--- src/rtl/mul_seq_pkg.sv ---
// rtl/mul_seq_pkg.sv - word sizes, ALU/MUL opcodes and sequencer state encodings
package mul_seq_pkg;

  localparam int WORDSIZE  = 64;
  localparam int CNTW      = $clog2(WORDSIZE) + 1;
  localparam int ALUOPSIZE = 6;
  localparam int SHAMTSIZE = 6;
  localparam int FLAGSIZE  = 4;
  localparam int MULOPSIZE = 2;

  // Shared ALU opcodes; bit 4 turns ADD into a + (-b).
  localparam logic [ALUOPSIZE-1:0] ALUOP_ADD    = 6'b000000;
  localparam logic [ALUOPSIZE-1:0] ALUOP_NEGB   = 6'b010000;
  localparam logic [ALUOPSIZE-1:0] ALUOP_ADDNEG = ALUOP_ADD | ALUOP_NEGB;

  localparam logic [MULOPSIZE-1:0] MULOP_MUL   = 2'd0;
  localparam logic [MULOPSIZE-1:0] MULOP_UMULH = 2'd1;
  localparam logic [MULOPSIZE-1:0] MULOP_SMULH = 2'd2;

  localparam logic [2:0] ST_IDLE = 3'd0;
  localparam logic [2:0] ST_MUL  = 3'd1;
  localparam logic [2:0] ST_FIXA = 3'd2;
  localparam logic [2:0] ST_FIXB = 3'd3;
  localparam logic [2:0] ST_DONE = 3'd4;

  // UMULH/SMULH return the high word; MUL and the reserved code return the low word.
  function automatic logic returns_high(input logic [MULOPSIZE-1:0] op);
    return (op == MULOP_UMULH) || (op == MULOP_SMULH);
  endfunction

endpackage

--- src/rtl/mul_seq.sv ---
// rtl/mul_seq.sv - radix-2 shift-add 64x64 multiplier sequencer driving the shared ALU (MUL_SIGNED_EN enables SMULH correction)
module mul_seq
  import mul_seq_pkg::*;
(
  input  logic                 clk,
  input  logic                 rst_n,
  input  logic                 in_valid,
  output logic                 in_ready,
  input  logic [MULOPSIZE-1:0] in_op,
  input  logic [WORDSIZE-1:0]  in_a,
  input  logic [WORDSIZE-1:0]  in_b,
  output logic                 out_valid,
  input  logic                 out_ready,
  output logic [WORDSIZE-1:0]  out_res,
  output logic                 busy,
  output logic [WORDSIZE-1:0]  alu_a,
  output logic [WORDSIZE-1:0]  alu_b,
  output logic [ALUOPSIZE-1:0] alu_op,
  output logic [SHAMTSIZE-1:0] alu_shamt,
  input  logic [WORDSIZE-1:0]  alu_res,
  input  logic [FLAGSIZE-1:0]  alu_flags
);

  logic [2:0]           state;
  logic [WORDSIZE-1:0]  mcand;
  logic [WORDSIZE-1:0]  hi;
  logic [WORDSIZE-1:0]  lo;
  logic [MULOPSIZE-1:0] op;
  logic [CNTW-1:0]      cnt;
  logic                 carry;
  logic                 unused_flags;

`ifdef MUL_SIGNED_EN
  logic                 sa;
  logic                 sb;
  logic [WORDSIZE-1:0]  mplier;
`endif

  assign carry        = alu_flags[0];
  assign unused_flags = ^alu_flags[FLAGSIZE-1:1];

  assign in_ready  = (state == ST_IDLE);
  assign out_valid = (state == ST_DONE);
  assign busy      = (state == ST_MUL) || (state == ST_FIXA) || (state == ST_FIXB);
  assign alu_shamt = '0;
  assign out_res   = (state == ST_DONE) ? (returns_high(op) ? hi : lo) : '0;

  // ALU operand steering: shift-add step in MUL, subtract corrections in FIXA/FIXB.
  always_comb begin
    alu_a  = '0;
    alu_b  = '0;
    alu_op = ALUOP_ADD;
    case (state)
      ST_MUL: begin
        alu_a = hi;
        alu_b = lo[0] ? mcand : '0;
      end
`ifdef MUL_SIGNED_EN
      ST_FIXA: begin
        alu_a  = hi;
        alu_b  = mcand;
        alu_op = ALUOP_ADDNEG;
      end
      ST_FIXB: begin
        alu_a  = hi;
        alu_b  = mplier;
        alu_op = ALUOP_ADDNEG;
      end
`endif
      default: ;
    endcase
  end

  // Sequencer state and datapath registers.
  always_ff @(posedge clk or negedge rst_n) begin
    if (!rst_n) begin
      state <= ST_IDLE;
      mcand <= '0;
      hi    <= '0;
      lo    <= '0;
      op    <= '0;
      cnt   <= '0;
`ifdef MUL_SIGNED_EN
      sa     <= 1'b0;
      sb     <= 1'b0;
      mplier <= '0;
`endif
    end else begin
      case (state)
        ST_IDLE: begin
          if (in_valid) begin
            mcand <= in_a;
            hi    <= '0;
            lo    <= in_b;
            op    <= in_op;
            cnt   <= '0;
`ifdef MUL_SIGNED_EN
            sa     <= in_a[WORDSIZE-1];
            sb     <= in_b[WORDSIZE-1];
            mplier <= in_b;
`endif
            state <= ST_MUL;
          end
        end
        ST_MUL: begin
          // {hi,lo} <= {carry, sum, lo} >> 1: the consumed multiplier bit falls off lo.
          hi  <= {carry, alu_res[WORDSIZE-1:1]};
          lo  <= {alu_res[0], lo[WORDSIZE-1:1]};
          cnt <= cnt + CNTW'(1);
          if (cnt == CNTW'(WORDSIZE - 1)) begin
`ifdef MUL_SIGNED_EN
            state <= (op == MULOP_SMULH) ? ST_FIXA : ST_DONE;
`else
            state <= ST_DONE;
`endif
          end
        end
`ifdef MUL_SIGNED_EN
        ST_FIXA: begin
          if (sb) hi <= alu_res;
          state <= ST_FIXB;
        end
        ST_FIXB: begin
          if (sa) hi <= alu_res;
          state <= ST_DONE;
        end
`endif
        ST_DONE: begin
          if (out_ready) state <= ST_IDLE;
        end
        default: state <= ST_IDLE;
      endcase
    end
  end

endmodule

--- config.mk ---
export PLATFORM = asap7
export DESIGN_NAME = mul_seq
export DESIGN_NICKNAME = d
export VERILOG_FILES = /design/src/rtl/mul_seq_pkg.sv /design/src/rtl/mul_seq.sv
export SDC_FILE = /design/constraint.sdc
export NUM_CORES = 1
export LEC_CHECK = 0
export ABC_AREA = 1
export BUFFER_PORTS_ARGS = -buffer_cell BUFx2_ASAP7_75t_R
export CORE_ASPECT_RATIO = 1.1
export CORE_MARGIN = 1
export CORE_UTILIZATION = 51
export CORNER = TC
export CTS_CLUSTER_SIZE = 10
export DETAILED_ROUTE_END_ITERATION = 8
export PLACE_DENSITY = 0.8
export SETUP_SLACK_MARGIN = 20.0
export SKIP_LAST_GASP = 1
export SLEW_MARGIN = 0
export SYNTH_ARGS = -nofsm -noshare
export SYNTH_HDL_FRONTEND = slang
export SYNTH_SLANG_ARGS = --single-unit
--- constraint.sdc ---
# times in ps, capacitances in fF
create_clock -name clk -period 320 [get_ports clk]
set_input_delay 80 -clock clk [delete_from_list [all_inputs] [get_ports clk]]
set_output_delay 80 -clock clk [all_outputs]
set_load 10 [all_outputs]
==> Yosys cells after proc, flatten, opt, wreduce, memory -nomap -nowiden <==
Index checks and enable logic that the tools add are counted.
W data, S select, Z words.
{ "classes": {"addsub": 1, "eq_ne": 10, "mux": 15, "n_reduce_logical": 8} }
{ "op_table": {"columns": ["operator", "count"], "rows": [
  ["$mux W64", 7],
  ["$pmux W64 S2", 2],
  ["$pmux W7 S2", 1],
  ["$mux W3", 3],
  ["$pmux W3 S3", 1],
  ["$add A7 B1 Y7 const B", 1],
  ["$eq A7 B6 Y1 const B", 1],
  ["$mux W7", 1],
  ["$eq A3 B2 Y1 const B", 2],
  ["$ne A2 B1 Y1 const B", 2],
  ["$reduce_and A2 Y1", 2],
  ["$eq A3 B1 Y1 const B", 1],
  ["$eq A3 B3 Y1 const B", 1],
  ["$logic_not A3 Y1", 1],
  ["$logic_or A1 B1 Y1", 3],
  ["$reduce_and A3 Y1", 1],
  ["$eq A2 B1 Y1 const B", 1],
  ["$eq A2 B2 Y1 const B", 1],
  ["$ne A2 B2 Y1 const B", 1],
  ["$reduce_bool A2 Y1", 1]
]} }
{ "word_totals": {"register_bits": 204, "elab_cells": 40} }

==> Logic depth before layout (Yosys ltp) <==
Gate-level depths: netlist of run 1.
{ "depth": {"word_depth": 4, "mapped_depth": 7, "depth_no_buf": 6} }

==> Least setup slack after synthesis of run 1 <==
No wires, ideal clock.
{ "synth_timing": {"path_kind": "reg-to-output", "startpoint": "register state[2]", "endpoint": "output port out_res[24]", "t_arrival_ps": 263.8, "required_ps": 240.0, "path_slack_ps": -23.8, "stages_incl_launch_ff": 6, "cell_sequence": "DFFASRHQNx1 -> INVx1 -> NAND2x1 -> BUFx2 -> BUFx2 -> AOI211x1"} }
{ "synth_between": {"elab_chain_cells": 2} }
{ "synth_lines": {"columns": ["element", "line_no", "source"], "rows": [
  ["start, declared", "mul_seq.sv:24", "logic [2:0] state;"],
  ["start signal, assigned", "mul_seq.sv:77", "state <= ST_IDLE;"],
  ["start signal, assigned", "mul_seq.sv:102", "state <= ST_MUL;"],
  ["start signal, assigned", "mul_seq.sv:114", "state <= ST_DONE;"],
  ["$eq A3 B3 Y1", "mul_seq.sv:46", "assign out_res = (state == ST_DONE) ? (returns_high(op) ? hi : lo) : '0;"],
  ["$mux W64", "mul_seq.sv:46", null],
  ["end, declared", "mul_seq.sv:14", "output logic [WORDSIZE-1:0] out_res,"]
]} }
No other way between the ends.

==> Final worst setup path of run 1 <==
{ "layout_timing": {"startpoint": "register op[0]", "endpoint": "output port out_res[50]"} }
{ "layout_between": {"elab_chain_cells": 4, "word_cells_on_any_way": 5} }
{ "layout_lines": {"columns": ["element", "line_no", "source"], "rows": [
  ["start, declared", "mul_seq.sv:28", "logic [MULOPSIZE-1:0] op;"],
  ["start signal, assigned", "mul_seq.sv:95", "op <= in_op;"],
  ["$eq A2 B1 Y1 or $eq A2 B2 Y1 (tied branches)", "mul_seq_pkg.sv:28", "return (op == MULOP_UMULH) || (op == MULOP_SMULH);"],
  ["$logic_or A1 B1 Y1 *", "mul_seq_pkg.sv:28", null],
  ["$mux W64 * (2 in series)", "mul_seq.sv:46", null]
]} }
Every way passes the cells marked *; elsewhere a longest branch is shown, timed or not.

==> metrics.txt, run 1 <==
status finished, violations left; Crit path top cell by count BUFx6f; M4 routed WL 681 µm; Hold Worst Slack 4.958 ps; most common cell after layout, fill and taps aside BUFx2; starting density of the core 0.5150; Yosys top cell by area DFFASRHQNx1; crit path DAT 330 ps; CP max-delay cell DFFASRHQNx1; DR vias/cell 6.739; top post-synthesis cells by area DFFASRHQNx1 (45%), NOR2x1 (10%), AO21x1 (6.8%), AOI211x1 (6.5%), INVx1 (5.1%); PwrDens 23620 nW/µm²; CP cell instances XOR2x2 > BUFx6f > BUFx12f > NOR2x1 > AOI211x1 > BUFx6f; skew final 5.941 ps; MaxCap Viol Count 0; Die ar. 415.2 µm²; worst-path fanout max 8; vias in the first global route 13157; Worst VDD drop 7.572 mV; CTS root buf BUFx4; Final setup violation count 195; vias post-DR 14522; Seq/Total Area, Yosys 0.4469; grt ovf 0; clock latency on the worst-skew pair 95 ps; post-route ant nets 0; top-area cell type share of the netlist area 0.4469; GRT Util Overall 0.1299; Avg Synthesized Cell Area 0.1360 µm²; core area 334.4 µm²; Sink Count 203; nets 2203; yosys warns 1; synthesis-to-layout area growth 45.99%; antenna cells 0; CTS H-Tree Depth 1; num ports 409; RSZ-0062 raised after global routing true; largest net degree at the start of global routing 69; critical path class register to primary output; Post-Layout Inst Area 251.4 µm²; synthesized instance count 1266; share of cells above drive strength 1 0.4421; Detailed Place HPWL 3198 µm; Final Critical Period 409.6 ps; CTS buffer count 25; Worst-path clk slew 15 ps; Max transition margin 0.5797; cell family with the largest share of critical-path delay buffers and inverters; Initial DRC Count 369; pre-CTS setup slack 2.793 ps; hold crit path type input pin to register; M3 wire len 2432 µm; Residual DRC 0; CP endpoint kind primary output; total wire length 4841 µm; Yosys reg bits 203; Die X 19.52 µm; failing checks negative setup slack; Pleak 219.6 nW; worst path required time 240 ps; Post-Syn Area 172.2 µm²; PortBufs 393; Fmax achieved 2441 MHz; period utilization 1.280; Startpoint Class register; WL/cell 2.246 µm; most frequent cells in the layout BUFx2 (319), DFFASRHQNx1 (203), TIEHIx1 (203); post-route setup slack -89.63 ps; Worst Path Buf+Inv 3; row cnt 71; Die H 21.27 µm; pins over their slew limit 0; Final Hold Fails 0; post-synth cell types 29; asr flop ratio synth 1.000; first-pass GRT wire length 7041 µm; M2 WL 1486 µm; GP Congestion 0.5873; placed inst area 216.0 µm²; Worst-Margin Slew 134.5 ps; drt first pass iters 4; Critical Path Max Stage Delay 63 ps; CTS tree built; clk buf depth 3; Most used DFF post-synth DFFASRHQNx1
## metal layers
metal | vias to the layer above | global-route usage | share of wire
M6 | 0 | 0 | 0
M2 | 7702 | 0.2761 | 0.31
M7 | - | 0 | 0
M1 | 5281 | - | -
M5 | 0 | 0.04662 | 0.050
M3 | 1275 | 0.2603 | 0.50
M4 | 264 | 0.05693 | 0.14
## cell families after synthesis
group,share of synthesized area
compound gates,0.2380
other cells,0.0005080
simple gates,0.2097
flops,0.4469
buf+inv,0.1030
xor+xnor,0.001863
## worst register-to-register path, stage by stage (launching register included)
cell	delay, ps
DFFASRHQNx1	74
NAND2x2	32
BUFx6f	32
BUFx12f	29
BUFx3	24
BUFx10	36
NAND2x1	38
OAI21x1	12
AO21x1	22
## area by class of cell
| type | instances | area, µm² |
|---|---|---|
| well taps | 142 | 4.141 |
| repair buffers | 604 | 63.89 |
| inverters | 204 | 9.040 |
| tie cells | 215 | 9.404 |
| clock buffers | 39 | 5.482 |
| fillers | 1380 | 82.97 |
| flip-flops and latches | 203 | 76.95 |
| multi-input cells | 748 | 82.48 |
## Yosys cell counts, types with 2 or more instances
cell	number
BUFx3	29
INVx1	202
OAI21x1	70
BUFx4f	4
AO21x1	134
AND3x1	64
NAND2x1	70
AOI211x1	64
NAND3x1	2
AND2x2	64
BUFx6f	3
BUFx2	73
AO22x2	58
DFFASRHQNx1	203
NOR2x1	206
AO22x1	6
OA21x2	2
## metrics by stage
stage               TNS (ps)    util  std cells  total power, W
detailed placement         0  0.6459       1966        0.004633
CTS                   -14416  0.7210       2040        0.005762
global route          -17152  0.7518       2155        0.006103
floorplan                  0       -       1479        0.004159
finish                -14287  0.7518       2155        0.005937
global placement           0  0.6459       1966        0.004602
## report_power, final
group          leakage (nW)  internal [W]  total (W)  switching, W
sequential             34.9       0.00119    0.00148      0.000297
clock                  7.08      0.000312   0.000574      0.000262
combinational           178       0.00164    0.00388       0.00224
total                   220       0.00314    0.00594       0.00280
## what timing repair did
item,CTS,global route
endpoints found under the setup margin,195,235
setup buffers,20,6
pin swaps,4,11
endpoints found under the hold margin,12,104
gates cloned,9,5
hold buffers,6,104
gates resized for setup,506,30
## final timing paths
path / from / end / slack, ps / cells past startpoint
worst max-delay path: op[0] / out_res[50] / -90 / 6
worst min-delay path: in_op[0] / op[0] / 5 / 2
worst max register to register: state[2] / lo[16] / 0.8 / 8
worst min register to register: cnt[5] / cnt[5] / 65 / 1
max in group asynchronous: rst_n / hi[42] / 203 / 3
min in group asynchronous: rst_n / hi[19] / 7 / 2
## sequential cells by signal, indices dropped and copies added, names as in the netlist
signal and count:
lo 64, op 2, hi 64, cnt 7, state 2, mcand 64
(Power assumes the default switching activity.)
==> inputs of run 2 (changes only) <==
--- a/config.mk
+++ b/config.mk
@@ -13,6 +13,7 @@
 export CORNER = TC
 export CTS_CLUSTER_SIZE = 10
 export DETAILED_ROUTE_END_ITERATION = 8
+export GPL_ROUTABILITY_DRIVEN = 0
 export PLACE_DENSITY = 0.8
 export SETUP_SLACK_MARGIN = 20.0
 export SKIP_LAST_GASP = 1
@@ -20,3 +21,4 @@
 export SYNTH_ARGS = -nofsm -noshare
 export SYNTH_HDL_FRONTEND = slang
 export SYNTH_SLANG_ARGS = --single-unit
+export TNS_END_PERCENT = 30
==> metrics.txt, run 2 (same netlist as run 1, synthesis figures left out) <==
status finished, violations left; failing checks negative setup slack; row cnt 71 (unchanged); Worst Path Buf+Inv 3 (unchanged); PortBufs 393 (unchanged); RSZ-0062 raised after global routing true; antenna cells 0 (unchanged); placed cells 1966 (unchanged); hold path cells 3 (+1); Crit path top cell by count BUFx6f; CTS tree built; post-route setup slack -94.63 ps (-4.999 ps); Worst VDD drop 7.052 mV (-6.9%); Worst-Margin Slew 120.4 ps (-14.15 ps); Reg2Reg Setup Slack 6 ps (+5 ps); pins over their slew limit 0 (unchanged); CP cell instances XOR2x2 > BUFx6f > BUFx24 > NOR2x1 > AOI211x1 > BUFx6f; core area 334.4 µm² (unchanged); largest net degree at the start of global routing 61 (-12%); total wire length 4751 µm (-1.9%); DR vias/cell 6.689 (-0.74%); worst-path fanout max 17 (+9); Hold Worst Slack 8.890 ps (+3.932 ps); Flop pwr share 0.259 (+0.009); Critical Path Max Stage Delay 63 ps (about the same); Startpoint Class register; Detailed Place HPWL 3234 µm (+1.1%); Post-Layout Cell Count 2175 (+0.93%); clock latency on the worst-skew pair 97 ps (+2 ps); period utilization 1.296 (+0.01562); starting density of the core 0.5150 (unchanged); vias post-DR 14548 (+0.18%); WL/cell 2.184 µm (-2.8%); share of cells above drive strength 1 0.4112 (-0.03091); Die X 19.52 µm (unchanged); Max transition margin 0.6239 (+0.04421); critical path class register to primary output; combinational fraction of design power 0.632 (-0.021); Post-Layout Inst Area 244.3 µm² (-2.8%); most common cell after layout, fill and taps aside BUFx2; worst reg2reg startpoint state[2]; first-pass GRT wire length 6806 µm (-3.3%); Final Critical Period 414.6 ps (+4.999 ps); CP endpoint kind primary output; CP max-delay cell DFFASRHQNx1; switching share of total power 0.4816 (+0.009797); hold crit path type input pin to register; clock power share 0.108 (+0.011); MaxCap Viol Count 0 (unchanged); skew final 6.630 ps (+0.6898 ps); num ports 409 (unchanged); vias in the first global route 13111 (-0.35%); placed inst area 213.4 µm² (-1.2%); Psw 0.002753 W (-1.7%); CTS buffer count 26 (+4.0%); post-route ant nets 0 (unchanged); hold worst-path end state[2]; grt ovf 0 (unchanged); total power 0.005716 W (-3.7%); Final setup violation count 195 (unchanged); GRT Util Overall 0.1250 (-0.004876); CTS root buf BUFx4; nets 2219 (+0.73%); Residual DRC 0 (unchanged); drt first pass iters 4 (unchanged); crit path DAT 335 ps (+5 ps); most frequent cells in the layout BUFx2 (446), DFFASRHQNx1 (203), TIEHIx1 (203); cell family with the largest share of critical-path delay buffers and inverters; synthesis-to-layout area growth 41.89%; clk buf depth 3 (unchanged); R2R Path End lo[0]; Largest regs hi x64, lo x64, mcand x64; worst path required time 240 ps (about the same); Final Hold Fails 0 (unchanged); Hold Crit Start out_ready; Sink Count 203 (unchanged); Pleak 201.0 nW (-8.5%); Worst-path clk slew 15 ps (about the same); Die H 21.27 µm (unchanged); PwrDens 23400 nW/µm² (-0.93%); Fmax achieved 2412 MHz (-1.2%); P_int 0.002963 W (-5.5%); fillers 1449 (+5.0%); Reg2Reg Depth 9 (+1); Initial DRC Count 337 (-8.7%); CTS H-Tree Depth 1 (unchanged); Die ar. 415.2 µm² (unchanged)
-- run 2: repair_timing --
action                                  CTS  global route
hold endpoints to repair                 87            74
setup buffers                             4            16
hold buffers                             60            73
resized for setup                       142           148
endpoints found under the setup margin  195           226
gates cloned                              3             9
pin swaps                                 3             3
-- run 2: worst reg2reg max path, stage delays in order, from the launching register on --
cell	delay [ps]
DFFASRHQNx1	74
NAND2x2	30
BUFx6f	29
BUFx3	25
BUFx4f	20
BUFx3	20
BUFx6f	33
NAND2x1	26
OAI21x1	12
AO21x1	22
-- run 2: power groups by stage --
stage	registers, W	logic [W]	clock network (W)
floorplan	0.00145	0.00265	0
global placement	0.00147	0.00309	0
detailed placement	0.00148	0.00311	0
CTS	0.00147	0.00329	0.000621
global route	0.00150	0.00373	0.000647
finish	0.00148	0.00361	0.000619
-- run 2: layer usage --
layer / routed length, µm / up-vias / track usage / part of all wire
M1: - / 5317 / - / -
M2: 1466 / 7672 / 0.2651 / 0.31
M3: 2359 / 1283 / 0.2522 / 0.50
M4: 694 / 268 / 0.05637 / 0.15
M5: 228 / 6 / 0.04038 / 0.048
M6: 0 / 2 / 0 / 0
M7: 1 / - / 0.001618 / 0.00021
-- run 2: how the worst max path moves through the flow --
stage,from,endpoint,slack [ps],cells past startpoint
finish,op[1],out_res[27],-95,6
detailed placement,op[0],out_res[40],-2,5
floorplan,state[0],alu_a[55],4,5
global placement,op[0],out_res[5],3,6
global route,op[0],out_res[27],-111,6
CTS,op[1],out_res[26],-93,6
-- run 2: through the flow --
step                        util  worst slack, ps  setup TNS, ps
final                     0.7307           -94.63         -16003
after global routing      0.7307           -110.6         -19136
after floorplan                -            4.088              0
after detailed placement  0.6383           -1.930         -5.859
after global placement    0.6383            2.906              0
after CTS                 0.6896           -92.66         -16302
-- run 2: layout make-up --
type / count / area [µm²] / area share
Inverter: 204 / 9.010 / 0.03688
Timing Repair Buffer: 619 / 58.68 / 0.2402
Clock inverter: 1 / 0.1166 / 0.0004774
Tie cell: 215 / 9.404 / 0.03849
Multi-Input combinational cell: 748 / 79.93 / 0.3271
Clock buffer: 43 / 6.080 / 0.02489
Sequential cell: 203 / 76.95 / 0.3150
Tap cell: 142 / 4.141 / 0.01695
==> inputs of run 3 (changes only) <==
--- a/config.mk
+++ b/config.mk
@@ -14,6 +14,7 @@
 export CTS_CLUSTER_SIZE = 10
 export DETAILED_ROUTE_END_ITERATION = 8
 export GPL_ROUTABILITY_DRIVEN = 0
+export MAX_ROUTING_LAYER = M5
 export PLACE_DENSITY = 0.8
 export SETUP_SLACK_MARGIN = 20.0
 export SKIP_LAST_GASP = 1
==> metrics.txt, run 3 (same netlist as run 1, synthesis figures left out) <==
status finished, violations left; failing checks negative setup slack; Max transition margin 0.5184 (-0.1055); P_int 0.002839 W (-4.2%); clk buf depth 3 (unchanged); Flop pwr share 0.266 (+0.007); GRT Util Overall 0.1631 (+0.03809); first-pass GRT wire length 6790 µm (-0.24%); Sink Count 203 (unchanged); Layout Utilization 0.7155 (-0.01517); Die H 21.27 µm (unchanged); most frequent cells in the layout BUFx2 (430), DFFASRHQNx1 (203), TIEHIx1 (203); pins over their slew limit 0 (unchanged); crit path DAT 333 ps (-2 ps); core area 334.4 µm² (unchanged); most common cell after layout, fill and taps aside BUFx2; drt first pass iters 4 (unchanged); PwrDens 23210 nW/µm² (-0.80%); Residual DRC 0 (unchanged); R2R Path End hi[16]; Initial DRC Count 331 (-1.8%); DR vias/cell 6.712 (+0.35%); Fmax achieved 2423 MHz (+0.45%); CP endpoint kind primary output; Critical Path Max Stage Delay 65 ps (+2 ps); Psw 0.002713 W (-1.4%); Hold Worst Slack 4.730 ps (-4.160 ps); starting density of the core 0.5150 (unchanged); worst path required time 240 ps (about the same); Final setup violation count 195 (unchanged); period utilization 1.290 (-0.005845); CTS H-Tree Depth 1 (unchanged); Post-Layout Cell Count 2138 (-1.7%); clock latency on the worst-skew pair 98 ps (about the same); post-route setup slack -92.76 ps (+1.871 ps); placed cells 1968 (+0.10%); worst reg2reg startpoint state[0]; M2 WL 1505 µm (+2.7%); share of cells above drive strength 1 0.3938 (-0.01743); post-route ant nets 0 (unchanged); Worst-Margin Slew 154.1 ps (+33.75 ps); combinational fraction of design power 0.629 (-0.003); vias in the first global route 12768 (-2.6%); largest net degree at the start of global routing 69 (+13%); Pleak 193.7 nW (-3.7%); Die X 19.52 µm (unchanged); M3 wire len 2319 µm (-1.7%); Hold Crit Start in_a[30]; CP cell instances INVx2 > NAND2x2 > INVx2 > BUFx6f > BUFx12f > AND3x1 > BUFx6f; Setup TNS -15627 ps (+376.7 ps); critical path class register to primary output; row cnt 71 (unchanged); Reg2Reg Depth 6 (-3); vias post-DR 14350 (-1.4%); Final Critical Period 412.8 ps (-1.870 ps); Startpoint Class register; MaxCap Viol Count 0 (unchanged); grt ovf 0 (unchanged); hold worst-path end mcand[30]; M4 routed WL 655 µm (-5.6%); WL/cell 2.220 µm (+1.6%); CTS root buf BUFx4; Worst VDD drop 6.346 mV (-10%); antenna cells 0 (unchanged); total power 0.005553 W (-2.9%); switching share of total power 0.4886 (+0.007037); Detailed Place HPWL 3223 µm (-0.34%); hold crit path type input pin to register; RSZ-0062 raised after global routing true; skew final 5.107 ps (-1.524 ps); worst-path fanout max 7 (-10); Largest regs hi x64, lo x64, mcand x64; Final Hold Fails 0 (unchanged); PortBufs 393 (unchanged); num ports 409 (unchanged); CTS buffer count 25 (-3.8%); Reg2Reg Setup Slack 18 ps (+12 ps); CP max-delay cell DFFASRHQNx1; Die ar. 415.2 µm² (unchanged); CTS tree built; nets 2188 (-1.4%); hold path cells 2 (-1); clock power share 0.105 (-0.003); Worst-path clk slew 15 ps (about the same); synthesis-to-layout area growth 38.94%; total wire length 4746 µm (-0.11%)
-- run 3: cell type report --
type,instances,area (µm²)
tie cells,215,9.404
well taps,142,4.141
repair inverters,1,0.05832
flip-flops and latches,203,76.95
inverters,204,9.025
fillers,1469,95.12
multi-input cells,748,78.99
repair buffers,588,55.13
clock buffers,37,5.540
-- run 3: how the worst max path moves through the flow --
stage              from          end  slack, ps  cells after the start
2_1_floorplan  state[0]    alu_a[55]          4                      5
3_3_place_gp      op[0]  out_res[20]          2                      6
3_5_place_dp      op[0]  out_res[36]        0.1                      5
4_1_cts           op[1]  out_res[23]        -89                      6
5_1_grt        state[0]    alu_b[52]       -108                      7
6_report       state[0]    alu_b[52]        -93                      7
-- run 3: metrics by stage --
stage / worst slack [ps] / instance area, µm²
floorplan: 4.088 / 183.3
global placement: 1.561 / 214.0
detailed placement: 0.1438 / 214.0
CTS: -89.16 / 227.8
global route: -107.7 / 239.2
finish: -92.76 / 239.2
-- run 3: worst max-delay path: cells and delay by family, from the launching register on --
| family | cells | cell delay, ps |
|---|---|---|
| buf+inv | 5 | 116 |
| flops | 1 | 65 |
| simple gates | 2 | 50 |
-- run 3: power by group through the flow --
stage / combinational, W / clock (W) / sequential (W)
finish: 0.00349 / 0.000583 / 0.00147
global route: 0.00361 / 0.000611 / 0.00149
CTS: 0.00330 / 0.000584 / 0.00147
detailed placement: 0.00313 / 0 / 0.00148
global placement: 0.00310 / 0 / 0.00148
floorplan: 0.00265 / 0 / 0.00145
-- run 3: what timing repair did --
action | in CTS | in global routing
hold endpoints to repair | 28 | 101
setup endpoints to repair | 195 | 223
setup buffers | 1 | 2
gates cloned | 3 | 5
resized for setup | 164 | 92
pin swaps | 5 | 3
hold buffers | 21 | 101
-- run 3: layer usage --
layer / vias to the layer above / part of all wire / track usage
M7: - / 0 / -
M6: 0 / 0 / -
M5: 0 / 0.056 / 0.04477
M4: 277 / 0.14 / 0.06011
M3: 1223 / 0.49 / 0.2435
M2: 7601 / 0.32 / 0.2692
M1: 5249 / - / -
